===== src/rtl/mem_align_if.sv =====
// Bus between the memory-stage pipeline/dmem side and the alignment unit.
// Signal names are written from the point of view of mem_align.
interface mem_align_if #(
    parameter int ADDR_WIDTH = 11
);
    logic                  i_valid;
    logic                  i_mem_read;
    logic                  i_mem_write;
    logic [2:0]            i_funct3;
    logic [31:0]           i_addr;
    logic [31:0]           i_wdata;
    logic [31:0]           i_rdata;
    logic                  o_ready;
    logic [ADDR_WIDTH-1:0] o_addr;
    logic [31:0]           o_wdata;
    logic                  o_we;
    logic [3:0]            o_mem_type;
    logic                  o_ld_valid;
    logic [31:0]           o_ld_data;
    logic                  o_illegal;

    modport master (
        output i_valid, i_mem_read, i_mem_write, i_funct3, i_addr, i_wdata, i_rdata,
        input  o_ready, o_addr, o_wdata, o_we, o_mem_type, o_ld_valid, o_ld_data, o_illegal
    );

    modport slave (
        input  i_valid, i_mem_read, i_mem_write, i_funct3, i_addr, i_wdata, i_rdata,
        output o_ready, o_addr, o_wdata, o_we, o_mem_type, o_ld_valid, o_ld_data, o_illegal
    );
endinterface


===== src/rtl/mem_align.sv =====
// Load/store alignment unit in front of dmem: byte lanes, lane rotation,
// splitting of misaligned accesses into two word accesses, load merge/extend.
//
//   state  | meaning
//   -------+-------------------------------------------------------------
//   IDLE   | accepting requests; access driven straight from the inputs
//   SECOND | driving the registered second half of a misaligned access
module mem_align #(
    parameter int DEPTH      = 2048,
    parameter int ADDR_WIDTH = $clog2(DEPTH),
    parameter int DATA_WIDTH = 32
) (
    input  logic       i_clk,
    input  logic       i_reset_n,
    mem_align_if.slave bus
);
    localparam logic [ADDR_WIDTH-1:0] LAST_WORD = ADDR_WIDTH'(DEPTH - 1);

    typedef enum logic {
        IDLE   = 1'b0,
        SECOND = 1'b1
    } state_t;

    state_t state_q, state_d;

    function automatic logic [DATA_WIDTH-1:0] rotl_bytes(input logic [DATA_WIDTH-1:0] d,
                                                         input logic [1:0] n);
        case (n)
            2'd0:    rotl_bytes = d;
            2'd1:    rotl_bytes = {d[23:0], d[31:24]};
            2'd2:    rotl_bytes = {d[15:0], d[31:16]};
            default: rotl_bytes = {d[7:0],  d[31:8]};
        endcase
    endfunction

    function automatic logic [DATA_WIDTH-1:0] rotr_bytes(input logic [DATA_WIDTH-1:0] d,
                                                         input logic [1:0] n);
        case (n)
            2'd0:    rotr_bytes = d;
            2'd1:    rotr_bytes = {d[7:0],  d[31:8]};
            2'd2:    rotr_bytes = {d[15:0], d[31:16]};
            default: rotr_bytes = {d[23:0], d[31:24]};
        endcase
    endfunction

    logic [1:0]            off;
    logic [ADDR_WIDTH-1:0] word;
    logic [ADDR_WIDTH-1:0] word_next;
    logic [3:0]            base_mask;
    logic [7:0]            lane_m;
    logic [DATA_WIDTH-1:0] wdata_rot;
    logic                  req;
    logic                  is_wr;
    logic                  illegal;
    logic                  legal_req;
    logic                  split;

    // Second-access and load-return registers
    logic [ADDR_WIDTH-1:0] sec_addr_q;
    logic [3:0]            sec_mask_q;
    logic [DATA_WIDTH-1:0] sec_wdata_q;
    logic                  sec_we_q;
    logic                  sec_ld_q;
    logic [1:0]            ld_off_q;
    logic [2:0]            ld_funct3_q;
    logic                  ld_valid_q;
    logic                  illegal_q;
    logic [DATA_WIDTH-1:0] acc_q;

    logic [DATA_WIDTH-1:0] merged;
    logic [DATA_WIDTH-1:0] aligned_ld;
    logic [DATA_WIDTH-1:0] ext;

    // Address bits above the memory are ignored by design
    logic unused_addr_bits;
    assign unused_addr_bits = ^bus.i_addr[31:ADDR_WIDTH+2];

    assign off       = bus.i_addr[1:0];
    assign word      = bus.i_addr[ADDR_WIDTH+1:2];
    assign word_next = (word == LAST_WORD) ? '0 : word + ADDR_WIDTH'(1);
    assign is_wr     = bus.i_mem_write;
    assign wdata_rot = rotl_bytes(bus.i_wdata, off);
    assign lane_m    = {4'b0000, base_mask} << off;

    // Held in reset the bus must stay quiet even if the pipeline presents a request
    assign req       = bus.i_valid && i_reset_n && (state_q == IDLE)
                       && (bus.i_mem_read || bus.i_mem_write);
    assign illegal   = (bus.i_funct3 == 3'b011) || (bus.i_funct3[2:1] == 2'b11)
                       || (is_wr && bus.i_funct3[2]);
    assign legal_req = req && !illegal;
    assign split     = legal_req && (lane_m[7:4] != 4'b0000);

    assign bus.o_ready    = (state_q == IDLE);
    assign bus.o_ld_valid = ld_valid_q;
    assign bus.o_illegal  = illegal_q;

    // Size-based lane mask before shifting by the byte offset
    always_comb begin
        base_mask = 4'b1111;
        case (bus.i_funct3[1:0])
            2'b00:   base_mask = 4'b0001;
            2'b01:   base_mask = 4'b0011;
            default: base_mask = 4'b1111;
        endcase
    end

    // Next state and dmem access: first half from inputs, second half from registers
    always_comb begin
        state_d        = state_q;
        bus.o_addr     = '0;
        bus.o_mem_type = 4'b0000;
        bus.o_wdata    = '0;
        bus.o_we       = 1'b0;
        case (state_q)
            IDLE: begin
                if (legal_req) begin
                    bus.o_addr     = word;
                    bus.o_mem_type = lane_m[3:0];
                    bus.o_wdata    = wdata_rot;
                    bus.o_we       = is_wr;
                    if (split) begin
                        state_d = SECOND;
                    end
                end
            end
            SECOND: begin
                bus.o_addr     = sec_addr_q;
                bus.o_mem_type = sec_mask_q;
                bus.o_wdata    = sec_wdata_q;
                bus.o_we       = sec_we_q;
                state_d        = IDLE;
            end
            default: state_d = IDLE;
        endcase
    end

    // State register, split bookkeeping and load-return tracking
    always_ff @(posedge i_clk or negedge i_reset_n) begin
        if (!i_reset_n) begin
            state_q     <= IDLE;
            sec_addr_q  <= '0;
            sec_mask_q  <= 4'b0000;
            sec_wdata_q <= '0;
            sec_we_q    <= 1'b0;
            sec_ld_q    <= 1'b0;
            ld_off_q    <= 2'b00;
            ld_funct3_q <= 3'b000;
            ld_valid_q  <= 1'b0;
            illegal_q   <= 1'b0;
            acc_q       <= '0;
        end else begin
            state_q <= state_d;
            if (split) begin
                sec_addr_q  <= word_next;
                sec_mask_q  <= lane_m[7:4];
                sec_wdata_q <= wdata_rot;
                sec_we_q    <= is_wr;
                sec_ld_q    <= !is_wr;
            end
            if (legal_req && !is_wr) begin
                ld_off_q    <= off;
                ld_funct3_q <= bus.i_funct3;
            end
            ld_valid_q <= (legal_req && !is_wr && !split)
                          || ((state_q == SECOND) && sec_ld_q);
            illegal_q  <= req && illegal;
            // During SECOND the first half's read data is returning; hold it for the merge
            acc_q      <= (state_q == SECOND) ? bus.i_rdata : '0;
        end
    end

    // Merge both halves, rotate back to LSB-justified, then extend
    always_comb begin
        merged     = acc_q | bus.i_rdata;
        aligned_ld = rotr_bytes(merged, ld_off_q);
        ext        = aligned_ld;
        case (ld_funct3_q)
            3'b000:  ext = {{24{aligned_ld[7]}},  aligned_ld[7:0]};
            3'b001:  ext = {{16{aligned_ld[15]}}, aligned_ld[15:0]};
            3'b100:  ext = {24'h000000, aligned_ld[7:0]};
            3'b101:  ext = {16'h0000,   aligned_ld[15:0]};
            default: ext = aligned_ld;
        endcase
        bus.o_ld_data = ld_valid_q ? ext : '0;
    end
endmodule


===== src/flat_wrapper.sv =====
// flat-port wrapper written by rule: the top's interface ports become plain ports
module mem_align_flat 
#(
    parameter int DEPTH      = 2048,
    parameter int ADDR_WIDTH = $clog2(DEPTH),
    parameter int DATA_WIDTH = 32
)
  (i_clk, i_reset_n, bus_i_valid, bus_i_mem_read, bus_i_mem_write, bus_i_funct3, bus_i_addr, bus_i_wdata, bus_i_rdata, bus_o_ready, bus_o_addr, bus_o_wdata, bus_o_we, bus_o_mem_type, bus_o_ld_valid, bus_o_ld_data, bus_o_illegal);
  mem_align_if #(.ADDR_WIDTH(ADDR_WIDTH)) bus_i ();
  input  logic i_clk;
  input  logic i_reset_n;
  input wire logic [$bits(bus_i.i_valid)-1:0] bus_i_valid;
  input wire logic [$bits(bus_i.i_mem_read)-1:0] bus_i_mem_read;
  input wire logic [$bits(bus_i.i_mem_write)-1:0] bus_i_mem_write;
  input wire logic [$bits(bus_i.i_funct3)-1:0] bus_i_funct3;
  input wire logic [$bits(bus_i.i_addr)-1:0] bus_i_addr;
  input wire logic [$bits(bus_i.i_wdata)-1:0] bus_i_wdata;
  input wire logic [$bits(bus_i.i_rdata)-1:0] bus_i_rdata;
  output wire logic [$bits(bus_i.o_ready)-1:0] bus_o_ready;
  output wire logic [$bits(bus_i.o_addr)-1:0] bus_o_addr;
  output wire logic [$bits(bus_i.o_wdata)-1:0] bus_o_wdata;
  output wire logic [$bits(bus_i.o_we)-1:0] bus_o_we;
  output wire logic [$bits(bus_i.o_mem_type)-1:0] bus_o_mem_type;
  output wire logic [$bits(bus_i.o_ld_valid)-1:0] bus_o_ld_valid;
  output wire logic [$bits(bus_i.o_ld_data)-1:0] bus_o_ld_data;
  output wire logic [$bits(bus_i.o_illegal)-1:0] bus_o_illegal;
  assign bus_i.i_valid = bus_i_valid;
  assign bus_i.i_mem_read = bus_i_mem_read;
  assign bus_i.i_mem_write = bus_i_mem_write;
  assign bus_i.i_funct3 = bus_i_funct3;
  assign bus_i.i_addr = bus_i_addr;
  assign bus_i.i_wdata = bus_i_wdata;
  assign bus_i.i_rdata = bus_i_rdata;
  assign bus_o_ready = bus_i.o_ready;
  assign bus_o_addr = bus_i.o_addr;
  assign bus_o_wdata = bus_i.o_wdata;
  assign bus_o_we = bus_i.o_we;
  assign bus_o_mem_type = bus_i.o_mem_type;
  assign bus_o_ld_valid = bus_i.o_ld_valid;
  assign bus_o_ld_data = bus_i.o_ld_data;
  assign bus_o_illegal = bus_i.o_illegal;
  mem_align #(.DEPTH(DEPTH), .ADDR_WIDTH(ADDR_WIDTH), .DATA_WIDTH(DATA_WIDTH)) u_core (.i_clk(i_clk), .i_reset_n(i_reset_n), .bus(bus_i));
endmodule

===== config.mk =====
export PLATFORM = ihp-sg13g2
export DESIGN_NAME = mem_align_flat
export DESIGN_NICKNAME = d
export VERILOG_FILES = /design/src/rtl/mem_align_if.sv /design/src/rtl/mem_align.sv /design/src/flat_wrapper.sv
export SDC_FILE = /design/constraint.sdc
export NUM_CORES = 1
export LEC_CHECK = 0
export BUFFER_PORTS_ARGS = -buffer_cell sg13g2_buf_2
export CAP_MARGIN = 20
export CORE_UTILIZATION = 59
export CTS_BUF_LIST = sg13g2_buf_4
export CTS_CLUSTER_DIAMETER = 80
export DETAILED_ROUTE_END_ITERATION = 8
export MAX_ROUTING_LAYER = Metal4
export PLACE_DENSITY = 0.95
export RECOVER_POWER = 50
export SYNTH_ARGS = -nofsm -noshare
export SYNTH_HDL_FRONTEND = slang
export SYNTH_SLANG_ARGS = --single-unit

===== constraint.sdc =====
create_clock -name i_clk -period 2.38 [get_ports i_clk]
set_input_delay 0.238 -clock i_clk [delete_from_list [all_inputs] [get_ports i_clk]]
set_output_delay 0.238 -clock i_clk [all_outputs]
set_load 0.02 [all_outputs]

==> impl_metrics.tcl, run 1 <==
set metrics [dict create \
    cp_max_fo 8 \
    ios 187 \
    ys_ff_latch 88 \
    io_buffers 167 \
    viasPerCell 6.46 \
    cts-buffers-inserted 17 \
    postCtsSetupBuffers 0 \
    clockRootBuffer "buf_4" \
    final_layout_size_suffix_gt1_share_pct 23.7 \
    nNetsFinal 875 \
    violations "max-fanout violations" \
    drtIter0Drc 282 \
    post-synth-top-count-cell "mux2_1" \
    use_metal3_pct 15.8 \
    finalHoldViolCount 0 \
    worstSetupEndpointType "output port" \
    ir_drop_v 0.00590 \
    num_tap_cells 0 \
    rows 34 \
    n_antenna_cell 0 \
    die_x_um 168 \
    critPathRequiredTime_ns 2.14 \
    setup_tns_ns 0 \
    total_power_w 0.00410 \
    seq_area_frac_synth_pct 41.3 \
    metal4_usage_pct 0.436 \
    synth.avg_cell_area_um2 18.7 \
    routabilityCongestion 0.713 \
    clk_pin_slew_ns 0.05 \
    worstMarginPinSlew_ns 0.363 \
    fmax_mhz 503 \
    netlist_area_mm2 0.0104 \
    p_leak_nw 387 \
    cts_buffer_depth 2 \
    critPathKind "flip-flop to output port" \
    synthDistinctLibCells 29 \
    syn_nets 664 \
    min_path_type "input pin to flip-flop" \
    finalCritPeriodShare_pct 83.6 \
    htree_levels 4 \
    grt_pass1_vias 5184 \
    wl_per_cell_um 29.0 \
    grt.total_usage_pct 14.9 \
    yosysWarnings 1 \
    initial_core_util_pct 61.4 \
    rsz0062_at_grt "no" \
    insertion_delay_ns 0.28 \
    slew_violations 0 \
    route.vias.total 5016 \
    top_usage_layer "Metal2" \
    grt_max_degree 17 \
    drt-total-wl_mm 22.5 \
    hold_buffers 0 \
    power_density_mw_per_mm2 332 \
    status "finished with violations" \
    synthFlopType "dfrbpq_1" \
    period_minus_slack_ns 1.99 \
    startpoint_type "flip-flop" \
    maxCapViolations 0 \
    utilization_pct 72.5 \
    synthTopCellsByArea "dfrbpq_1 41%, mux2_1 20%, mux4_1 12%" \
    nFillCells 719 \
    die_area_mm2 0.0283 \
    synth_top_area_share_pct 41.3 \
    yosysTopAreaCell "dfrbpq_1" \
    maxSlewHeadroom_pct 85.5 \
    cp.arrival_ns 1.75 \
    die_height_um 168 \
    cts_tree "built" \
    metal2_usage_pct 28.2 \
    finalSetupViolCount 0 \
    firstDrtPassIters 4 \
    syn2layout_area_growth_pct 18.1 \
    cts.repair.resized 0 \
    clock_sinks 88 \
    dpl.hpwl_mm 18.7 \
    drc 0 \
    coreArea_mm2 0.0170 \
    grt.overflow.total 0 \
    antenna_found_initial 0 \
    synthTopCellsByCount "113 x mux2_1, 88 x dfrbpq_1, 55 x inv_1" \
    drtAntennaViolNets 0 \
    fin_worst_skew_ns 0.00835 \
    syn_inst 560 \
    grt_pass1_wl_mm 35.4 \
    drv_fanout 1 \
]
[registers in the layout, indices dropped and copies added, names as in the netlist]
name / cells
u_core.acc_q: 32
u_core.bus.o_illegal: 1
u_core.bus.o_ld_valid: 1
u_core.ld_funct3_q: 3
u_core.ld_off_q: 2
u_core.sec_addr_q: 11
u_core.sec_ld_q: 1
u_core.sec_mask_q: 3
u_core.sec_wdata_q: 32
u_core.sec_we_q: 1
u_core.state_q: 1
[cell families after synthesis]
family | synth area share [%]
buffers and inverters | 7.12
AOI/OAI and AO/OA | 8.01
and+or+nand+nor | 10.9
DFF | 41.3
muxes | 31.3
xor gates and xnor gates | 1.39
[routing by layer]
layer | wire [um] | share of wire [%]
Metal2 | 11900 | 53
Metal3 | 9610 | 43
Metal4 | 1020 | 4.5
Metal5 | 0 | 0
[per-stage QoR]
step / std cells / worst slack (ns) / hold slack (ns) / instance area (um2)
after floorplan: 560 / 1.04 / 0.263 / 10400
after global placement: 752 / 0.621 / 0.273 / 12100
after detailed placement: 752 / 0.587 / 0.284 / 12100
after CTS: 777 / 0.380 / 0.0961 / 12300
after global routing: 777 / 0.224 / 0.0710 / 12300
final: 777 / 0.390 / 0.110 / 12300
[area by class of cell]
type,count,area (um2),share of cell area [%]
multi-input cells,370,5390,43.7
flip-flops and latches,88,4310,34.9
repair buffers,238,2030,16.4
inverters,56,318,2.57
clock buffers,17,247,2.00
clock inverters,8,43.5,0.353
[critical path, cell delays in order, from the launching register on]
cell      delay, ns
dfrbpq_1       0.21
buf_1          0.24
mux4_1         0.33
a22oi_1        0.11
buf_1          0.18
buf_1          0.19
a21oi_1        0.10
buf_2          0.12
[cell usage in the layout, fill, tap and decap left out, types with 7 or more instances in the layout]
master / synthesis / layout
o21ai_1: 7 / 7
a22oi_1: 47 / 47
mux2_1: 113 / 113
buf_1: 30 / 72
nor2_1: 24 / 24
and2_1: 38 / 38
nand2_1: 23 / 24
nand2b_1: 11 / 11
or2_1: 22 / 22
xnor2_1: 8 / 8
dfrbpq_1: 88 / 88
mux4_1: 32 / 32
inv_1: 55 / 63
a21oi_1: 26 / 26
buf_4: 1 / 17
buf_2: 11 / 166
[where the power goes]
group	internal [W]	total, W	switching, W
logic	0.000606	0.00104	0.000430
registers	0.00236	0.00248	0.000114
clock network	0.000271	0.000590	0.000319
total	0.00324	0.00410	0.000863
[path summary, 6_finish.rpt]
path	startpoint	to	slack, ns	cells after the start
worst min register to register	u_core.sec_mask_q[0]$_DFFE_PN0P_	u_core.sec_mask_q[0]$_DFFE_PN0P_	0.30	1
max in group asynchronous	i_reset_n	u_core.ld_funct3_q[2]$_DFFE_PN0P_	1.17	5
worst min-delay path	bus_i_rdata[3]	u_core.acc_q[3]$_DFF_PN0_	0.11	2
worst max register to register	u_core.state_q$_DFF_PN0_	u_core.sec_wdata_q[29]$_DFFE_PN0P_	0.55	7
min in group asynchronous	i_reset_n	u_core.sec_addr_q[3]$_DFFE_PN0P_	0.24	1
worst max-delay path	u_core.ld_off_q[0]$_DFFE_PN0P_	bus_o_ld_data[16]	0.39	7
No activity file was read; power rests on OpenSTA's default activity.
==> inputs of run 2 (changes only) <==
--- a/config.mk
+++ b/config.mk
@@ -7,12 +7,12 @@
 export LEC_CHECK = 0
 export BUFFER_PORTS_ARGS = -buffer_cell sg13g2_buf_2
 export CAP_MARGIN = 20
-export CORE_UTILIZATION = 59
+export CORE_UTILIZATION = 55
 export CTS_BUF_LIST = sg13g2_buf_4
 export CTS_CLUSTER_DIAMETER = 80
 export DETAILED_ROUTE_END_ITERATION = 8
 export MAX_ROUTING_LAYER = Metal4
-export PLACE_DENSITY = 0.95
+export PLACE_DENSITY = 0.91
 export RECOVER_POWER = 50
 export SYNTH_ARGS = -nofsm -noshare
 export SYNTH_HDL_FRONTEND = slang
==> constraint.sdc (replaced) <==
create_clock -name i_clk -period 1.9 [get_ports i_clk]
set_input_delay 0.19 -clock i_clk [delete_from_list [all_inputs] [get_ports i_clk]]
set_output_delay 0.19 -clock i_clk [all_outputs]
set_load 0.02 [all_outputs]
==> run 2 against run 1 <==
Effect of this change: the flow still finishes with violations (max-fanout violations); worst hold slack lost 0.047 ns; setup slack got worse by 0.26 ns; sequential cell count stayed put; register-to-register slack got worse by 0.42 ns; utilization decreased by 6.3 points; first-iteration DRC count decreased by 21%; die area grew 5.7%; wire length rose by 0.59%; sequential share of layout area about the same; via count shrank 2.3%; combinational power is 25% higher; critical path type is now flip-flop to flip-flop; largest cell class unchanged.
==> impl_metrics.tcl, run 2 (synthesized netlist as in run 1, its figures left out) <==
set metrics [dict create \
    status "finished with violations" \
    violations "max-fanout violations" \
    ir_drop_v 0.00493 \
    wl_per_cell_um 29.1 \
    clockRootBuffer "buf_4" \
    cp_max_fo 8 \
    rrSetupSlack_ns 0.13 \
    drtAntennaViolNets 0 \
    io_buffers 167 \
    htree_levels 4 \
    top_regs "u_core.acc_q: 32 flops, u_core.sec_wdata_q: 32 flops, u_core.sec_addr_q: 11 flops" \
    cp_cell_sequence "nand3b_1 -> a221oi_1 -> buf_1 -> nand2_1 -> inv_1 -> buf_2 -> buf_1 -> mux2_1" \
    insertion_delay_ns 0.28 \
    cts_buffer_depth 2 \
    setup_tns_ns 0 \
    worst_slack_ns 0.126 \
    cts-buffers-inserted 17 \
    die_area_mm2 0.0299 \
    routabilityCongestion 0.771 \
    use_metal3_pct 15.4 \
    top_usage_layer "Metal2" \
    switching_share_pct 21.0 \
    n_antenna_cell 0 \
    metal4_usage_pct 0.0601 \
    min_path_type "input pin to flip-flop" \
    r2r_start "u_core.state_q$_DFF_PN0_" \
    grt.overflow.total 0 \
    syn2layout_area_growth_pct 18.3 \
    final_layout_size_suffix_gt1_share_pct 24.6 \
    coreArea_mm2 0.0187 \
    worst-path-stages 8 \
    firstDrtPassIters 4 \
    initial_core_util_pct 55.9 \
    worstSetupEndpointType "flip-flop" \
    rows 36 \
    comb_power_share_pct 25.2 \
    clk_pin_slew_ns 0.05 \
    grt_pass1_vias 5232 \
    die_height_um 173 \
    cpMostUsedCell "buf_1" \
    critPathLaunch "u_core.state_q$_DFF_PN0_" \
    finalHoldViolCount 0 \
    nFillCells 905 \
    critPathRequiredTime_ns 2.07 \
    dpl_worst_slack_ns 0.224 \
    cpPeakStageDelay_ns 0.23 \
    maxCapViolations 0 \
    intPower_w 0.00406 \
    layout_common_cells "174 x buf_2, 113 x mux2_1, 87 x dfrbpq_1" \
    reg2reg_depth 8 \
    critical_path_buf_inv_count 4 \
    total_power_w 0.00514 \
    seqPwrFrac_pct 60.5 \
    clock_sinks 88 \
    fmax_mhz 564 \
    rsz0062_at_grt "no" \
    cp_slowest_cell "dfrbpq_2" \
    finalCritPeriodShare_pct 93.3 \
    antenna_found_initial 0 \
    route.vias.total 4900 \
    drv_fanout 1 \
    worstMarginPinSlew_ns 0.245 \
    final_common_cell "buf_2" \
    switching_power_w 0.00108 \
    drt-total-wl_mm 22.7 \
    p_leak_nw 478 \
    crit_family "buffers and inverters" \
    cp-endpoint "u_core.sec_addr_q[4]$_DFFE_PN0P_" \
    grt_max_degree 17 \
    fin_worst_skew_ns 0.00617 \
    cts_tree "built" \
    critPathKind "flip-flop to flip-flop" \
    holdWs_ns 0.0624 \
    p_clk_share_pct 14.3 \
    dpl.hpwl_mm 19.0 \
    power_density_mw_per_mm2 416 \
    viasPerCell 6.29 \
    drtIter0Drc 222 \
    finalSetupViolCount 0 \
    maxSlewHeadroom_pct 90.2 \
    slew_violations 0 \
    nNetsFinal 877 \
    grt.total_usage_pct 14.1 \
    metal2_usage_pct 26.6 \
    grt_pass1_wl_mm 35.7 \
    num_tap_cells 0 \
    drc 0 \
    hold_buffers 0 \
    period_minus_slack_ns 1.77 \
    ios 187 \
    die_x_um 173 \
    cp.arrival_ns 1.94 \
    startpoint_type "flip-flop" \
    crit-reg2reg-capture "u_core.sec_addr_q[4]$_DFFE_PN0P_" \
]
run 2: cell types whose count changed in the layout (fill, tap and decap cells not counted), sizes merged:
cell | before | now
buf | 255 | 257
run 2: timing repair:
action / CTS / global route
setup buffers: 0 / 1
setup endpoints to repair: 8 / 31
gates resized for setup: 1 / 5
endpoints found under the hold margin: 0 / 0
run 2: routing by layer:
layer / up-vias / wire length [um]
Metal1: 2502 / -
Metal2: 2308 / 12400
Metal3: 90 / 9890
Metal4: 0 / 411
Metal5: - / 0
run 2: worst min-delay path by stage:
stage	start	endpoint	slack, ns	cells after the start
2_1_floorplan	u_core.sec_mask_q[0]$_DFFE_PN0P_	u_core.sec_mask_q[0]$_DFFE_PN0P_	0.26	1
3_3_place_gp	u_core.sec_mask_q[0]$_DFFE_PN0P_	u_core.sec_mask_q[0]$_DFFE_PN0P_	0.27	1
3_5_place_dp	u_core.sec_mask_q[0]$_DFFE_PN0P_	u_core.sec_mask_q[0]$_DFFE_PN0P_	0.28	1
4_1_cts	bus_i_rdata[18]	u_core.acc_q[18]$_DFF_PN0_	0.05	2
5_1_grt	bus_i_rdata[2]	u_core.acc_q[2]$_DFF_PN0_	0.02	2
6_report	bus_i_rdata[30]	u_core.acc_q[30]$_DFF_PN0_	0.06	2
run 2: cell type report:
| type | instances | area [um2] | area share (%) |
|---|---|---|---|
| timing repair buffer | 240 | 2060 | 16.7 |
| multi-input combinational | 370 | 5390 | 43.6 |
| inverter | 56 | 305 | 2.47 |
| clock inverter | 8 | 43.5 | 0.352 |
| clock buffer | 17 | 247 | 2.00 |
| sequential | 88 | 4310 | 34.9 |
run 2: power by group through the flow:
stage	combinational, W	sequential (W)	clock, W
after floorplan	0.00101	0.00307	0
after global placement	0.00124	0.00313	0
after detailed placement	0.00129	0.00314	0
after CTS	0.00129	0.00311	0.000753
after global routing	0.00139	0.00314	0.000821
final	0.00130	0.00311	0.000733
run 2: stage by stage:
stage,util (%),cell area [um2],cells
floorplan,-,10400,560
global placement,64.6,12100,753
detailed placement,64.6,12100,753
CTS,66.2,12400,778
global route,66.1,12400,779
finish,66.1,12400,779
==> inputs of run 3 (changes only) <==
==> constraint.sdc (replaced) <==
create_clock -name i_clk -period 1.7 [get_ports i_clk]
set_input_delay 0.17 -clock i_clk [delete_from_list [all_inputs] [get_ports i_clk]]
set_output_delay 0.17 -clock i_clk [all_outputs]
set_load 0.02 [all_outputs]
==> run 3 against run 2 <==
Effect of this change: the run still ends with max-fanout violations unresolved; via count is 2.5% higher; clock skew is 0.0021 ns lower; cell count is 0.64% higher; utilization is 0.51 points higher; power is 12% higher; combinational power is 13% higher; worst hold slack worse by 0.024 ns; critical path depth stayed put; sequential share of layout area is 0.25 points lower; critical path type is now flip-flop to output port; largest cell class unchanged.
==> impl_metrics.tcl, run 3 (synthesized netlist as in run 1, its figures left out) <==
set metrics [dict create \
    fmax_mhz 633 \
    p_leak_nw 482 \
    initial_core_util_pct 55.9 \
    fin_worst_skew_ns 0.00403 \
    layout_common_cells "178 x buf_2, 113 x mux2_1, 86 x dfrbpq_1" \
    worstSetupEndpointType "output port" \
    cp_max_fo 8 \
    grt_pass1_wl_mm 35.7 \
    nNetsFinal 882 \
    min_path_type "input pin to flip-flop" \
    route.vias.total 5023 \
    die_area_mm2 0.0299 \
    reg2reg_depth 8 \
    wl_per_cell_um 29.3 \
    violations "max-fanout violations" \
    io_buffers 167 \
    insertion_delay_ns 0.28 \
    cts_tree "built" \
    critPathKind "flip-flop to output port" \
    power_density_mw_per_mm2 462 \
    n_antenna_cell 0 \
    drt-total-wl_mm 23.0 \
    startpoint_type "flip-flop" \
    cp_cell_sequence "buf_1 -> buf_2 -> buf_2 -> buf_2 -> buf_2 -> a22oi_1 -> inv_1 -> buf_2" \
    cpPeakStageDelay_ns 0.19 \
    num_tap_cells 0 \
    finalSetupViolCount 0 \
    cts_buffer_depth 2 \
    grt_pass1_vias 5174 \
    critPathRequiredTime_ns 1.53 \
    firstDrtPassIters 4 \
    grt_max_degree 17 \
    cp.arrival_ns 1.41 \
    rsz0062_at_grt "no" \
    final_layout_size_suffix_gt1_share_pct 25.8 \
    final_common_cell "buf_2" \
    die_height_um 173 \
    htree_levels 4 \
    grt.total_usage_pct 14.2 \
    die_x_um 173 \
    drv_fanout 1 \
    clock_sinks 88 \
    setup_tns_ns 0 \
    dpl_worst_slack_ns 0.150 \
    clockRootBuffer "buf_4" \
    cpMostUsedCell "buf_2" \
    syn2layout_area_growth_pct 19.2 \
    dpl.hpwl_mm 19.2 \
    worst_slack_ns 0.120 \
    antenna_found_initial 0 \
    status "finished with violations" \
    drtAntennaViolNets 0 \
    finalHoldViolCount 0 \
    worstMarginPinSlew_ns 0.309 \
    hold_path_depth 2 \
    ios 187 \
    maxCapViolations 0 \
    cts-buffers-inserted 17 \
    top_regs "u_core.acc_q: 32 flops, u_core.sec_wdata_q: 32 flops, u_core.sec_addr_q: 11 flops" \
    slew_violations 0 \
    rows 36 \
    clk_pin_slew_ns 0.05 \
    period_minus_slack_ns 1.58 \
    cp_slowest_cell "dfrbpq_1" \
    grt.overflow.total 0 \
    routabilityCongestion 0.761 \
    ir_drop_v 0.0192 \
    drc 0 \
    drtIter0Drc 255 \
    maxSlewHeadroom_pct 87.7 \
    viasPerCell 6.41 \
    coreArea_mm2 0.0187 \
    finalCritPeriodShare_pct 92.9 \
]
-- run 3: cell types whose count changed in the layout (fill, tap and decap cells not counted), sizes merged --
cell,change
dlygate4sd3,+1
buf,+4
-- run 3: per-layer routing --
layer	vias to the layer above	part of all wire, %	track usage (%)	routed length, um
Metal5	-	0	-	0
Metal4	0	4.0	0.226	930
Metal3	152	43	14.9	9770
Metal2	2356	53	27.3	12300
Metal1	2515	-	-	-
-- run 3: where the power goes --
part           internal (W)  switching, W
clock              0.000379      0.000438
sequential          0.00331      0.000160
combinational      0.000865      0.000606
total               0.00455       0.00120
-- run 3: through the flow --
step | power, W | hold slack, ns | area, um2 | utilization (%) | std cells
after detailed placement | 0.00495 | 0.277 | 12100 | 64.7 | 755
after floorplan | 0.00456 | 0.257 | 10400 | - | 560
after global placement | 0.00487 | 0.274 | 12100 | 64.7 | 755
final | 0.00576 | 0.0383 | 12500 | 66.7 | 784
after global routing | 0.00599 | 0.00187 | 12500 | 66.7 | 784
after CTS | 0.00576 | 0.0216 | 12400 | 66.4 | 781
-- run 3: critical path, delay by kind of cell, from the launching register on --
family,cells,cell delay [ns]
AOI/OAI and AO/OA,1,0.08
DFF,1,0.19
buffers and inverters,7,0.85
-- run 3: path summary, 6_finish.rpt --
check	startpoint	to	slack, ns
min in group asynchronous	i_reset_n	u_core.sec_wdata_q[22]$_DFFE_PN0P_	0.15
min	bus_i_rdata[27]	u_core.acc_q[27]$_DFF_PN0_	0.04
min reg2reg	u_core.sec_mask_q[0]$_DFFE_PN0P_	u_core.sec_mask_q[0]$_DFFE_PN0P_	0.29
max in group asynchronous	i_reset_n	u_core.acc_q[18]$_DFF_PN0_	0.55
max	u_core.state_q$_DFF_PN0_	bus_o_addr[1]	0.12
max reg2reg	u_core.state_q$_DFF_PN0_	u_core.sec_addr_q[5]$_DFFE_PN0P_	0.15
-- run 3: cell type report --
type	count	area, um2
Fill cell	852	6230
Multi-Input combinational cell	370	5390
Sequential cell	88	4310
Timing Repair Buffer	245	2140
Inverter	56	318
Clock buffer	17	247
Clock inverter	8	43.5
-- run 3: repair_timing --
| action | CTS | global route |
|---|---|---|
| endpoints found under the hold margin | 0 | 1 |
| resized for setup | 5 | 11 |
| setup endpoints to repair | 17 | 44 |
| setup buffers | 1 | 2 |
| hold buffers | 0 | 1 |
